<file path="config.mk">
export PLATFORM = asap7
export DESIGN_NAME = i2s_rx_10xe_core_flat
export DESIGN_NICKNAME = d
export VERILOG_FILES = /design/src/rtl/i2s_rx_10xe_core_if.sv /design/src/rtl/i2s_rx_10xe_core.sv /design/src/flat_wrapper.sv
export SDC_FILE = /design/constraint.sdc
export NUM_CORES = 1
export LEC_CHECK = 0
export BUFFER_PORTS_ARGS = -buffer_cell BUFx2_ASAP7_75t_R
export CORE_MARGIN = 3
export CORE_UTILIZATION = 56
export CORNER = TC
export DETAILED_ROUTE_END_ITERATION = 10
export PLACE_DENSITY = 0.78
export SLEW_MARGIN = 20
export SYNTH_ARGS = -nofsm -noshare
export SYNTH_HDL_FRONTEND = slang
export SYNTH_SLANG_ARGS = --single-unit
</file>
<file path="constraint.sdc">
# times in ps, capacitances in fF
create_clock -name aud_mclk -period 305 [get_ports aud_mclk]
set_input_delay 61 -clock aud_mclk [delete_from_list [all_inputs] [get_ports aud_mclk]]
set_output_delay 61 -clock aud_mclk [all_outputs]
set_load 1 [all_outputs]
</file>
<file path="src/rtl/i2s_rx_10xe_core_if.sv">
// AXI-Stream bundle carrying received audio words and their channel id.
interface i2s_rx_10xe_core_if #(
  parameter int unsigned DATA_WIDTH = 24
);
  logic [DATA_WIDTH-1:0] tdata;
  logic                  tid;
  logic                  tvalid;
  logic                  tready;

  modport master (output tdata, output tid, output tvalid, input tready);
  modport slave  (input tdata, input tid, input tvalid, output tready);
endinterface

</file>
<file path="src/rtl/i2s_rx_10xe_core.sv">
// I2S receiver: synchronises an external I2S stream, assembles L/R words into a FIFO and streams
// them out over AXI-Stream. Define I2S_RX_LEFT_JUST_EN for left-justified framing.
module i2s_rx_10xe_core #(
  parameter int unsigned DATA_WIDTH  = 24,
  parameter int unsigned FIFO_DEPTH  = 8,
  parameter int unsigned SYNC_STAGES = 2
) (
  input  logic                        aud_mclk,
  input  logic                        aud_mrst,
  input  logic                        rx_en,
  input  logic                        sclk_in,
  input  logic                        lrclk_in,
  input  logic                        sdata_0_in,
  i2s_rx_10xe_core_if.master          m_axis,
  output logic [$clog2(FIFO_DEPTH):0] fifo_level,
  output logic                        irq,
  input  logic                        irq_clr
);

  localparam int unsigned AW   = $clog2(FIFO_DEPTH);
  localparam int unsigned CntW = $clog2(DATA_WIDTH + 1);
  localparam logic [DATA_WIDTH-1:0] MsbOne = {1'b1, {(DATA_WIDTH-1){1'b0}}};

  typedef enum logic [1:0] {StIdle, StSync, StShift} state_e;

  logic [SYNC_STAGES-1:0] sclk_sync_q, sclk_sync_d, lr_sync_q, lr_sync_d, sd_sync_q, sd_sync_d;
  logic                   sclk_d1_q;
  logic                   sample, lr_s, sd_s;

  state_e                state_q, state_d;
  logic [DATA_WIDTH-1:0] sr_q, sr_d, sr_ins, mask;
  logic [CntW-1:0]       cnt_q, cnt_d, cnt_inc;
  logic                  room, lr_chg;
  logic                  lr_prev_q, lr_prev_d, have_prev_q, have_prev_d;
  logic                  commit_q, commit_d, ctid_q, ctid_d;
  logic [DATA_WIDTH-1:0] cdata_q, cdata_d;

  logic [DATA_WIDTH:0]   mem_q [FIFO_DEPTH];
  logic [AW-1:0]         wr_ptr_q, wr_ptr_d, rd_ptr_q, rd_ptr_d;
  logic [AW:0]           level_q, level_d;
  logic                  irq_q, irq_d;
  logic                  valid, full, pop, push_ok, ovf;
  logic [DATA_WIDTH:0]   head;

  always_comb begin
    sclk_sync_d = {sclk_sync_q[SYNC_STAGES-2:0], sclk_in};
    lr_sync_d   = {lr_sync_q[SYNC_STAGES-2:0], lrclk_in};
    sd_sync_d   = {sd_sync_q[SYNC_STAGES-2:0], sdata_0_in};
    sample      = sclk_sync_q[SYNC_STAGES-1] & ~sclk_d1_q;
    lr_s        = lr_sync_q[SYNC_STAGES-1];
    sd_s        = sd_sync_q[SYNC_STAGES-1];
  end

  // Shift reg is kept left-aligned, so a short word needs no realignment at commit.
  always_comb begin
    state_d     = state_q;
    sr_d        = sr_q;
    cnt_d       = cnt_q;
    lr_prev_d   = lr_prev_q;
    have_prev_d = have_prev_q;
    commit_d    = 1'b0;
    cdata_d     = cdata_q;
    ctid_d      = ctid_q;
    mask        = MsbOne >> cnt_q;
    room        = cnt_q < CntW'(DATA_WIDTH);
    sr_ins      = (room && sd_s) ? (sr_q | mask) : sr_q;
    cnt_inc     = room ? cnt_q + CntW'(1) : cnt_q;
    lr_chg      = have_prev_q && (lr_s != lr_prev_q);
    if (sample) begin
      lr_prev_d   = lr_s;
      have_prev_d = 1'b1;
    end
    unique case (state_q)
      StIdle: begin
        sr_d        = '0;
        cnt_d       = '0;
        have_prev_d = 1'b0;
        state_d     = StSync;
      end
      StSync: begin
        if (sample && lr_chg) begin
          state_d = StShift;
`ifdef I2S_RX_LEFT_JUST_EN
          sr_d    = sd_s ? MsbOne : '0;
          cnt_d   = CntW'(1);
`else
          sr_d    = '0;
          cnt_d   = '0;
`endif
        end
      end
      StShift: begin
        if (sample && lr_chg) begin
          commit_d = 1'b1;
          ctid_d   = lr_prev_q;
`ifdef I2S_RX_LEFT_JUST_EN
          cdata_d  = sr_q;
          sr_d     = sd_s ? MsbOne : '0;
          cnt_d    = CntW'(1);
`else
          cdata_d  = sr_ins;
          sr_d     = '0;
          cnt_d    = '0;
`endif
        end else if (sample) begin
          sr_d  = sr_ins;
          cnt_d = cnt_inc;
        end
      end
      default: state_d = StIdle;
    endcase
    if (!rx_en) begin
      state_d     = StIdle;
      sr_d        = '0;
      cnt_d       = '0;
      have_prev_d = 1'b0;
      commit_d    = 1'b0;
    end
  end

  // A full FIFO still accepts a push when the head is popped in the same cycle.
  always_comb begin
    valid    = level_q != '0;
    full     = level_q == (AW+1)'(FIFO_DEPTH);
    pop      = valid & m_axis.tready;
    push_ok  = commit_q & (~full | pop);
    ovf      = commit_q & full & ~pop;
    wr_ptr_d = push_ok ? wr_ptr_q + AW'(1) : wr_ptr_q;
    rd_ptr_d = pop ? rd_ptr_q + AW'(1) : rd_ptr_q;
    level_d  = level_q;
    unique case ({push_ok, pop})
      2'b10:   level_d = level_q + (AW+1)'(1);
      2'b01:   level_d = level_q - (AW+1)'(1);
      default: level_d = level_q;
    endcase
    irq_d = irq_q;
    if (irq_clr) irq_d = 1'b0;
    if (ovf)     irq_d = 1'b1;
  end

  always_comb begin
    head          = mem_q[rd_ptr_q];
    m_axis.tvalid = valid;
    m_axis.tdata  = valid ? head[DATA_WIDTH-1:0] : '0;
    m_axis.tid    = valid ? head[DATA_WIDTH] : 1'b0;
    fifo_level    = level_q;
    irq           = irq_q;
  end

  always_ff @(posedge aud_mclk or negedge aud_mrst) begin
    if (!aud_mrst) begin
      sclk_sync_q <= '0;
      lr_sync_q   <= '0;
      sd_sync_q   <= '0;
      sclk_d1_q   <= 1'b0;
      state_q     <= StIdle;
      sr_q        <= '0;
      cnt_q       <= '0;
      lr_prev_q   <= 1'b0;
      have_prev_q <= 1'b0;
      commit_q    <= 1'b0;
      cdata_q     <= '0;
      ctid_q      <= 1'b0;
      wr_ptr_q    <= '0;
      rd_ptr_q    <= '0;
      level_q     <= '0;
      irq_q       <= 1'b0;
    end else begin
      sclk_sync_q <= sclk_sync_d;
      lr_sync_q   <= lr_sync_d;
      sd_sync_q   <= sd_sync_d;
      sclk_d1_q   <= sclk_sync_q[SYNC_STAGES-1];
      state_q     <= state_d;
      sr_q        <= sr_d;
      cnt_q       <= cnt_d;
      lr_prev_q   <= lr_prev_d;
      have_prev_q <= have_prev_d;
      commit_q    <= commit_d;
      cdata_q     <= cdata_d;
      ctid_q      <= ctid_d;
      wr_ptr_q    <= wr_ptr_d;
      rd_ptr_q    <= rd_ptr_d;
      level_q     <= level_d;
      irq_q       <= irq_d;
    end
  end

  // Storage needs no reset: tvalid masks stale entries.
  always_ff @(posedge aud_mclk) begin
    if (push_ok) mem_q[wr_ptr_q] <= {ctid_q, cdata_q};
  end

endmodule
</file>
<file path="src/flat_wrapper.sv">
// flat-port wrapper written by rule: the top's interface ports become plain ports
module i2s_rx_10xe_core_flat 
#(
  parameter int unsigned DATA_WIDTH  = 24,
  parameter int unsigned FIFO_DEPTH  = 8,
  parameter int unsigned SYNC_STAGES = 2
)
  (aud_mclk, aud_mrst, rx_en, sclk_in, lrclk_in, sdata_0_in, fifo_level, irq, irq_clr, m_axis_tdata, m_axis_tid, m_axis_tvalid, m_axis_tready);
  i2s_rx_10xe_core_if #(.DATA_WIDTH(DATA_WIDTH)) m_axis_i ();
  input  logic aud_mclk;
  input  logic aud_mrst;
  input  logic rx_en;
  input  logic sclk_in;
  input  logic lrclk_in;
  input  logic sdata_0_in;
  output logic [$clog2(FIFO_DEPTH):0] fifo_level;
  output logic irq;
  input  logic irq_clr;
  output wire logic [$bits(m_axis_i.tdata)-1:0] m_axis_tdata;
  output wire logic [$bits(m_axis_i.tid)-1:0] m_axis_tid;
  output wire logic [$bits(m_axis_i.tvalid)-1:0] m_axis_tvalid;
  input wire logic [$bits(m_axis_i.tready)-1:0] m_axis_tready;
  assign m_axis_tdata = m_axis_i.tdata;
  assign m_axis_tid = m_axis_i.tid;
  assign m_axis_tvalid = m_axis_i.tvalid;
  assign m_axis_i.tready = m_axis_tready;
  i2s_rx_10xe_core #(.DATA_WIDTH(DATA_WIDTH), .FIFO_DEPTH(FIFO_DEPTH), .SYNC_STAGES(SYNC_STAGES)) u_core (.aud_mclk(aud_mclk), .aud_mrst(aud_mrst), .rx_en(rx_en), .sclk_in(sclk_in), .lrclk_in(lrclk_in), .sdata_0_in(sdata_0_in), .m_axis(m_axis_i), .fifo_level(fifo_level), .irq(irq), .irq_clr(irq_clr));
endmodule
</file>
==> flow_summary.toml, run 1 <==
[setup_path]
cp.arrival_ps = 346
startpoint_type = "register"
endpoint_kind = "primary output"
crit_fanout = 12
critical_path_class = "register to primary output"
cp.required_ps = 244

[sta]
max_freq_mhz = 2460
hold_violations = 3
slew_violations = 0
relSlewSlack_pct = 59.6
fin_ws_ps = -102
fin_worst_skew_ps = 6.07
fin_crit_sh_pct = 133
whs_ps = -0.934
rsz0062_at_grt = "yes"
worst_pin_slew_ps = 129
setup_viol = 26
period_needed_ps = 407

[placement]
post-place-ws_ps = -6.60
dp_hpwl_um = 2610
dp.cells = 1605
port-buffer-count = 38
gp_congestion = 0.548

[cells_and_area]
drive_gt1_share_pct = 31.8
postLayoutCoreUtil_pct = 64.4
area_delta_synth_final_pct = 12.1
instances_no_fill = 1702
antennaDiodeCount = 0
n_fill_cell = 1667
nets = 1553

[status]
status = "finished, violations left"
violations = "negative hold slack, negative setup slack"

[floorplan]
row_count = 67
die_area_sq_um = 599
die_x_um = 24.5
ios = 39
fp.dieH_um = 24.5
coreArea_sq_um = 333
start_util_pct = 57.4

[routing]
drc = 0
drt_wl_total_um = 4020
via_count = 13100
viasPerCell = 7.71
ant_nets = 0
drtIter0Drc = 272
avgRoutedWirePerCell_um = 2.36
dr.pass1.iters = 4

[grt]
grt_max_degree = 63
grt_pass1_vias = 11900
grt_usage_pct = 7.99
overflow = 0
grt_pass1_wl_um = 6300

[run]
maxCapViolCount = 0

[power_and_ir_drop]
powerDensity_nw_per_um2 = 14400
power_leakage_nw = 208
peakVddDrop_mv = 4.51
p_total_w = 0.00308

[cts]
cts_tree = "built"
numCtsBuffers = 34
clock_path_buffers = 3
cts.sink_count = 277
path_clk_slew_ps = 15
root_buffer = "BUFx4"
htreeDepth = 2
clk_latency_ps = 94

[synth]
syn_area_sq_um = 191
synth.distinct_cells = 31
yosysSeqAreaShare_pct = 45.8
yosysWarnings = 1
avgSynthCellArea_sq_um = 0.135
ys_ff_latch = 277
synthCells = 1414

[hold_path]
hp-class = "input pin to async pin"
==> worst paths after layout <==
check | startpoint | end | slack, ps | cells after the start
min in group aud_mclk | irq_clr | u_core.irq | 6 | 4
max in group asynchronous | aud_mrst | u_core.ctid_q | 255 | 3
max reg2reg | u_core.fifo_level[3] | u_core.wr_ptr_q[2] | 8 | 8
min | aud_mrst | u_core.cdata_q[16] | -0.9 | 3
min reg2reg | u_core.lr_sync_q[0] | u_core.lr_sync_q[1] | 47 | 1
max | u_core.rd_ptr_q[0] | m_axis_tdata[9] | -102 | 8
==> cells by family after synthesis <==
kind of cell             count (synthesis)  share of synthesized area [%]
AND/OR/NAND/NOR                        454                           20.9
adder cells (fa/ha/maj)                  1                          0.107
buffers and inverters                  261                           8.16
other                                    1                         0.0229
AO/OA/AOI/OAI                          413                           24.4
flip-flops                             277                           45.8
XOR/XNOR                                 7                          0.595
==> layer usage <==
layer | routed length (um) | vias up | global-route usage (%)
M7 | 7 | - | 0.132
M6 | 1 | 2 | 0
M5 | 112 | 3 | 1.64
M4 | 459 | 108 | 1.89
M3 | 2000 | 800 | 16.4
M2 | 1440 | 7261 | 18.6
M1 | - | 4943 | -
==> synthesized netlist by cell type <==
master | n | area, sq um
OA211x2 | 126 | 14.7
OA22x2 | 1 | 0.146
AND4x1 | 3 | 0.306
AO221x1 | 4 | 0.583
BUFx3 | 14 | 1.22
OR4x1 | 2 | 0.204
XNOR2x2 | 6 | 0.962
AND2x2 | 57 | 4.99
TIEHIx1 | 1 | 0.0437
BUFx6f | 3 | 0.437
FAx1 | 1 | 0.204
OAI21x1 | 2 | 0.233
BUFx2 | 112 | 8.16
INVx1 | 132 | 5.77
DFFASRHQNx1 | 77 | 29.2
OR3x1 | 67 | 5.86
NOR3x1 | 1 | 0.160
NOR2x1 | 30 | 2.62
AO32x1 | 3 | 0.350
AOI22x1 | 1 | 0.146
AOI211x1 | 3 | 0.525
NAND3x1 | 2 | 0.321
NAND2x1 | 165 | 14.4
NAND2x2 | 1 | 0.146
AOI21x1 | 167 | 19.5
DFFHQNx1 | 200 | 58.3
OR2x2 | 2 | 0.175
OA21x2 | 88 | 8.98
AO21x1 | 18 | 1.57
XNOR2x1 | 1 | 0.175
AND3x1 | 124 | 10.8
==> final cells by class <==
cell class | count | area (sq um) | share of cell area [%]
Timing Repair Buffer | 147 | 16.5 | 7.72
Sequential cell | 277 | 87.5 | 40.8
Inverter | 132 | 5.79 | 2.70
Multi-Input combinational cell | 875 | 89.0 | 41.5
Tie cell | 77 | 3.37 | 1.57
Clock inverter | 3 | 0.131 | 0.0612
Tap cell | 134 | 3.91 | 1.82
Clock buffer | 57 | 8.14 | 3.80
==> what timing repair did <==
| action | CTS | global route |
|---|---|---|
| hold buffers | 12 | 1 |
| resized for setup | 63 | 25 |
| endpoints found under the hold margin | 20 | 1 |
| pin swaps | 10 | 8 |
| setup buffers | 5 | 6 |
| endpoints found under the setup margin | 26 | 133 |
| cloned | 13 | 0 |
==> cell usage in the layout (no fill, tap or decap), drive strengths merged, types with 3 or more instances in the layout <==
master	count
DFFHQN	200
AOI211	3
XNOR2	7
DFFASRHQN	77
OA211	126
INV	135
AND4	3
AOI21	167
AO21	18
TIEHI	77
AO221	4
AND2	57
NOR2	30
OA21	88
OR3	67
AO32	3
BUF	204
NAND2	166
AND3	124
==> stage by stage <==
stage          hold WS (ps)  instance area (sq um)  TNS, ps
2_1_floorplan          39.8                    195        0
3_3_place_gp           47.6                    200    -27.0
3_5_place_dp           48.0                    200    -75.5
4_1_cts               0.117                    213    -2489
5_1_grt               0.478                    214    -2767
6_report             -0.934                    214    -2449
==> flip-flops by register name, summed over array words and instances, names as in the netlist <==
| name | count |
|---|---|
| u_core.have_prev_q | 1 |
| u_core.lr_prev_q | 1 |
| u_core.sclk_d1_q | 1 |
| u_core.fifo_level | 4 |
| u_core.rd_ptr_q | 3 |
| u_core.sd_sync_q | 2 |
| u_core.commit_q | 1 |
| u_core.wr_ptr_q | 3 |
| u_core.cnt_q | 5 |
| u_core.mem_q | 200 |
| u_core.cdata_q | 24 |
| u_core.lr_sync_q | 2 |
| u_core.sr_q | 24 |
| u_core.sclk_sync_q | 2 |
| u_core.ctid_q | 1 |
| u_core.state_q | 2 |
| u_core.irq | 1 |
==> power breakdown <==
group	total, W	internal, W	switching (W)
clock	0.000865	0.000486	0.000379
combinational	0.00122	0.000669	0.000553
sequential	0.000993	0.000982	0.0000113
==> worst max-delay path, cell delays in order, from the launching register on <==
cell and delay [ps]:
DFFASRHQNx1 59, BUFx3 26, BUFx6f 24, BUFx12f 22, NAND2x1 10, OA211x2 35, OR3x1 30, AND3x1 21
BUFx3 20
No activity file was read; power rests on OpenSTA's default activity.
==> inputs of run 2 (changes only) <==
--- a/config.mk
+++ b/config.mk
@@ -11,6 +11,7 @@
 export CORNER = TC
 export DETAILED_ROUTE_END_ITERATION = 10
 export PLACE_DENSITY = 0.78
+export SETUP_SLACK_MARGIN = 30.0
 export SLEW_MARGIN = 20
 export SYNTH_ARGS = -nofsm -noshare
 export SYNTH_HDL_FRONTEND = slang
==> run 2 against run 1 <==
  * The run ends with negative setup slack unresolved
  * Global-route usage grew 0.22 points
  * Highest routed layer is now M5
  * Clock skew shrank 0.27 ps
  * Worst setup slack lost 4.3 ps
  * Core utilization grew 5.1 points
  * First-iteration DRC count grew 23%
  * Worst hold slack gained 1.7 ps
  * Largest cell class unchanged
  * Sequential power is essentially flat
  * Critical path depth is the same
  * Routed wire length grew 18%
  * Final cell count grew 3.9%
==> flow_summary.toml, run 2 (same netlist as run 1, synthesis figures left out) <==
[status]
status = "finished, violations left"
violations = "negative setup slack"

[power_and_ir_drop]
power.share.combinational_pct = 41.4
p_total_w = 0.00322
power_leakage_nw = 251
powerDensity_nw_per_um2 = 13900
power.share.sequential_pct = 30.8
clkPwrFrac_pct = 27.8
p_int_w = 0.00223
p_switching_w = 0.000991
swShare_pct = 30.7
peakVddDrop_mv = 4.92

[sta]
slew_violations = 0
setup_viol = 64
fin_ws_ps = -106
fin_worst_skew_ps = 5.80
max_freq_mhz = 2430
rsz0062_at_grt = "yes"
fin_crit_sh_pct = 135
setup_tns_ps = -2646
worst_pin_slew_ps = 122
hold_violations = 0
period_needed_ps = 411
whs_ps = 0.722
relSlewSlack_pct = 61.7

[cells_and_area]
area_delta_synth_final_pct = 21.0
antennaDiodeCount = 0
layout_common_cells = "DFFHQNx1 (200), AOI21x1 (167), OA211x2 (126)"
largest_reg_flops = 200
postLayoutCoreUtil_pct = 69.5
drive_gt1_share_pct = 38.1
layout_commonest_cell = "DFFHQNx1"
n_fill_cell = 1461
instances_no_fill = 1768
top_register = "u_core.mem_q"
reg.largest.list = "u_core.mem_q x200, u_core.cdata_q x24, u_core.sr_q x24"
nets = 1619

[floorplan]
start_util_pct = 57.4
fp.dieH_um = 24.5
coreArea_sq_um = 333
die_x_um = 24.5
ios = 39
row_count = 67
die_area_sq_um = 599

[routing]
via_count = 14100
ant_nets = 0
avgRoutedWirePerCell_um = 2.68
dr.pass1.iters = 4
drc = 0
viasPerCell = 7.97
drt_wl_total_um = 4740
routed-wl-m3_um = 2340
wl_m2_um = 1550
dr_wl_m4_um = 667
drtIter0Drc = 335

[placement]
dp.cells = 1605
gp_congestion = 0.548
dp_hpwl_um = 2590
port-buffer-count = 38

[setup_path]
crit_fanout = 9
cp.arrival_ps = 350
cp_common_cell = "BUFx12f"
reg2reg_depth = 10
cp.required_ps = 244
worstPathCellList = "BUFx6f -> BUFx12f -> BUFx12f -> NAND2x1 -> OA211x2 -> OR3x1 -> AND3x1 -> BUFx2"
endpoint_kind = "primary output"
startpoint_type = "register"
crit_slowest_cell = "DFFASRHQNx1"
crit_path_max_incr_delay_ps = 58
r2r-end = "u_core.mem_q[5][14]"
critical_path_class = "register to primary output"
regToRegSetupSlack_ps = -11
worstReg2RegStart = "u_core.fifo_level[1]"

[cts]
clock_path_buffers = 3
htreeDepth = 2
root_buffer = "BUFx4"
clk_latency_ps = 94
path_clk_slew_ps = 15
cts_tree = "built"
numCtsBuffers = 35
cts.sink_count = 277

[hold_path]
hp-class = "input pin to async pin"

[grt]
grt_pass1_vias = 11900
grt_pass1_wl_um = 6380
overflow = 0
grt_usage_pct = 8.21
grt_max_degree = 55

[run]
maxCapViolCount = 0
## run 2: changes by cell type in the layout (fill, tap and decap cells not counted), moves of 4 or more
cell     change
BUFx12f     +31
NAND2x2     +41
AND2x4       +5
AND2x2       -5
BUFx6f      +36
NAND2x1     -41
INVx3        +4
BUFx8        +4
INVx1        -9
## run 2: what timing repair did
action,4_1_cts,5_1_grt
pin swaps,61,32
gates cloned,11,36
endpoints found under the setup margin,184,271
hold endpoints to repair,82,1
setup buffers,14,29
gates resized for setup,119,198
hold buffers,11,1
## run 2: final cells by class
cell class / instances / area [sq um] / area share (%)
Timing Repair Buffer: 212 / 30.2 / 13.0
Sequential cell: 277 / 87.5 / 37.8
Tap cell: 134 / 3.91 / 1.69
Multi-Input combinational cell: 875 / 92.0 / 39.7
Tie cell: 77 / 3.37 / 1.46
Clock buffer: 60 / 8.47 / 3.66
Clock inverter: 1 / 0.0729 / 0.0315
Inverter: 132 / 5.92 / 2.56
## run 2: worst max-delay path: cells and delay by family, from the launching register on
family	cells	cell delay [ps]
AND/OR/NAND/NOR	3	59
flip-flops	1	58
AO/OA/AOI/OAI	1	38
buffers and inverters	4	93
## run 2: stage by stage
step	setup WS (ps)	area (sq um)
6_report	-106	231
5_1_grt	-114	231
4_1_cts	-98.8	216
3_5_place_dp	0.544	200
3_3_place_gp	2.46	200
2_1_floorplan	17.9	198
## run 2: worst max-delay path by stage
stage                     depth (start not counted)  slack [ps]                 start              endpoint
final                                             8        -106    u_core.rd_ptr_q[0]      m_axis_tdata[23]
after global routing                              8        -114    u_core.rd_ptr_q[0]      m_axis_tdata[23]
after global placement                            7           2    u_core.rd_ptr_q[0]      m_axis_tdata[15]
after detailed placement                          7         0.5    u_core.rd_ptr_q[0]       m_axis_tdata[9]
after CTS                                         7         -99    u_core.rd_ptr_q[0]       m_axis_tdata[1]
after floorplan                                   9          18  u_core.fifo_level[0]  u_core.fifo_level[2]
## run 2: power groups by stage
stage	Clock (W)	Combinational [W]	Sequential (W)
2_1_floorplan	0	0.000828	0.00102
3_3_place_gp	0	0.00105	0.00102
3_5_place_dp	0	0.00105	0.00102
4_1_cts	0.000891	0.00116	0.000994
5_1_grt	0.000926	0.00138	0.000993
6_report	0.000896	0.00133	0.000993
## run 2: per-layer routing
layer | part of all wire [%] | vias to the layer above | track usage (%)
M7 | 0 | - | 0
M6 | 0 | 0 | 0
M5 | 3.8 | 0 | 1.56
M4 | 14 | 143 | 1.90
M3 | 49 | 1194 | 17.0
M2 | 33 | 7673 | 19.1
M1 | - | 5074 | -
==> inputs of run 3 (changes only) <==
--- a/config.mk
+++ b/config.mk
@@ -6,11 +6,12 @@
 export NUM_CORES = 1
 export LEC_CHECK = 0
 export BUFFER_PORTS_ARGS = -buffer_cell BUFx2_ASAP7_75t_R
+export CORE_ASPECT_RATIO = 0.7
 export CORE_MARGIN = 3
-export CORE_UTILIZATION = 56
+export CORE_UTILIZATION = 50
 export CORNER = TC
 export DETAILED_ROUTE_END_ITERATION = 10
-export PLACE_DENSITY = 0.78
+export PLACE_DENSITY = 0.71
 export SETUP_SLACK_MARGIN = 30.0
 export SLEW_MARGIN = 20
 export SYNTH_ARGS = -nofsm -noshare
==> run 3 against run 2 <==
  * The flow still finishes with violations (negative setup slack)
  * Sequential power barely moved
  * Flip-flop and latch count stayed put
  * Sequential share of layout area rose by 2.2 points
  * Combinational power decreased by 16%
  * Power is 8.9% lower
  * Maximum frequency down 2.5%
  * Non-clock buffer count fell by 52
  * Routed wire length decreased by 7.5%
  * Clock-buffer cell count is 34 lower
  * Critical endpoint is now m_axis_tdata[9]
  * Largest cell class unchanged
  * Largest power group unchanged
==> flow_summary.toml, run 3 (same netlist as run 1, synthesis figures left out) <==
[sta]
slew_violations = 0
max_freq_mhz = 2370
setup_tns_ps = -2889
fin_ws_ps = -117
hold_violations = 0
rsz0062_at_grt = "yes"
setup_viol = 76
fin_crit_sh_pct = 138
fin_worst_skew_ps = 8.45
worst_pin_slew_ps = 211
period_needed_ps = 422
relSlewSlack_pct = 34.1

[setup_path]
cp_num_cells = 5
worstPathCellList = "BUFx10 -> OA211x2 -> OR3x1 -> AND3x1 -> BUFx2"
regToRegSetupSlack_ps = -12
worstPathBufferInverterCount = 2
worstReg2RegStart = "u_core.fifo_level[1]"
critical_path.top_delay_family = "flip-flops"
crit_slowest_cell = "DFFASRHQNx1"
cp.required_ps = 244
crit_path_max_incr_delay_ps = 69
endpoint_kind = "primary output"
critical_path_class = "register to primary output"
reg2reg_depth = 9
cp.arrival_ps = 361
r2r-end = "u_core.mem_q[3][14]"
startpoint_type = "register"
crit_fanout = 51

[cells_and_area]
layout_common_cells = "DFFHQNx1 (200), AOI21x1 (167), INVx1 (128)"
layout_commonest_cell = "DFFHQNx1"
top_register = "u_core.mem_q"
seqCellArea_sq_um = 87.5
nets = 1549
n_fill_cell = 1796
multi_input_area_sq_um = 92.0
antennaDiodeCount = 0
reg.largest.list = "u_core.mem_q x200, u_core.cdata_q x24, u_core.sr_q x24"
drive_gt1_share_pct = 34.7
postLayoutCoreUtil_pct = 58.9
area_delta_synth_final_pct = 14.5
largest_reg_flops = 200

[floorplan]
row_count = 59
ios = 39
die_x_um = 29.4
coreArea_sq_um = 372
fp.dieH_um = 22.4
start_util_pct = 51.5
die_area_sq_um = 657

[grt]
overflow = 0
gr-usage-m3_pct = 14.7
grt_pass1_vias = 11500
grt_pass1_wl_um = 6610
grt_util_m4_pct = 1.89
grt_util_m2_pct = 19.9
grt_max_degree = 78
grt_usage_pct = 7.68
gr-max-usage-layer = "M2"

[routing]
drc = 0
ant_nets = 0
drt_wl_total_um = 4390
viasPerCell = 7.93
via_count = 13200
avgRoutedWirePerCell_um = 2.63
drtIter0Drc = 315
dr.pass1.iters = 4

[cts]
numCtsBuffers = 16
clk_latency_ps = 86
path_clk_slew_ps = 17
cts.sink_count = 277
htreeDepth = 1
root_buffer = "BUFx8"
cts_tree = "built"
clock_path_buffers = 3

[power_and_ir_drop]
power_leakage_nw = 227
peakVddDrop_mv = 6.30
powerDensity_nw_per_um2 = 13400

[run]
maxCapViolCount = 0

[hold_path]
hp-class = "input pin to async pin"

[placement]
gp_congestion = 0.556
port-buffer-count = 38
dp_hpwl_um = 2650

[status]
status = "finished, violations left"
violations = "negative setup slack"
[run 3: cell types whose count changed in the layout (fill, tap and decap cells not counted), sizes merged]
cell	previous run	this run
BUF	272	186
CKINVDC	0	1
OR4	2	3
[run 3: stage by stage]
stage	total power, W	std cells	cell area, sq um	hold slack, ps	setup slack, ps
after global placement	0.00207	1584	199	47.1	3.00
after CTS	0.00291	1652	216	3.25	-92.6
after floorplan	0.00185	1490	198	39.8	17.9
after detailed placement	0.00208	1584	199	47.0	1.32
final	0.00294	1668	219	9.38	-117
after global routing	0.00302	1668	219	4.03	-128
[run 3: what timing repair did]
item | in CTS | in global routing
pin swaps | 24 | 34
hold buffers | 7 | 1
cloned | 16 | 7
endpoints found under the hold margin | 4 | 3
endpoints found under the setup margin | 205 | 271
resized for setup | 132 | 37
setup buffers | 17 | 8
[run 3: cell type report]
class                           count  area share (%)
Tap cell                          118            1.57
Inverter                          132            2.66
Multi-Input combinational cell    876            42.0
Clock buffer                       26            2.92
Clock inverter                      2           0.206
Timing Repair Buffer              160            9.12
Tie cell                           77            1.54
Sequential cell                   277            40.0
[run 3: per-layer routing]
| metal | vias to the layer above | share of wire (%) | wire length (um) |
|---|---|---|---|
| M1 | 4924 | - | - |
| M2 | 7420 | 40 | 1770 |
| M3 | 829 | 47 | 2050 |
| M4 | 61 | 12 | 513 |
| M5 | 0 | 1.2 | 54 |
| M6 | 0 | 0 | 0 |
| M7 | - | 0 | 0 |
[run 3: how the worst max path moves through the flow]
stage                                      end            startpoint  slack [ps]
after CTS                      m_axis_tdata[9]    u_core.rd_ptr_q[0]         -93
final                          m_axis_tdata[9]    u_core.rd_ptr_q[1]        -117
after floorplan           u_core.fifo_level[2]  u_core.fifo_level[0]          18
after global placement         m_axis_tdata[7]    u_core.rd_ptr_q[0]           3
after global routing          m_axis_tdata[19]    u_core.rd_ptr_q[1]        -128
after detailed placement      m_axis_tdata[18]    u_core.rd_ptr_q[0]           1
[run 3: where the power goes]
group	leakage (nW)	switching [W]	internal, W	total (W)
Clock	10.2	0.000385	0.000442	0.000827
Sequential	54.2	0.0000111	0.000978	0.000990
Combinational	163	0.000534	0.000586	0.00112
[run 3: worst register-to-register path, stage by stage (launching register included)]
cell and delay (ps):
DFFASRHQNx1 64, AND3x4 34, BUFx6f 18, BUFx6f 15
AOI211x1 20, BUFx6f 26, AND3x4 46, BUFx12f 30
NAND2x2 23, OA21x2 25
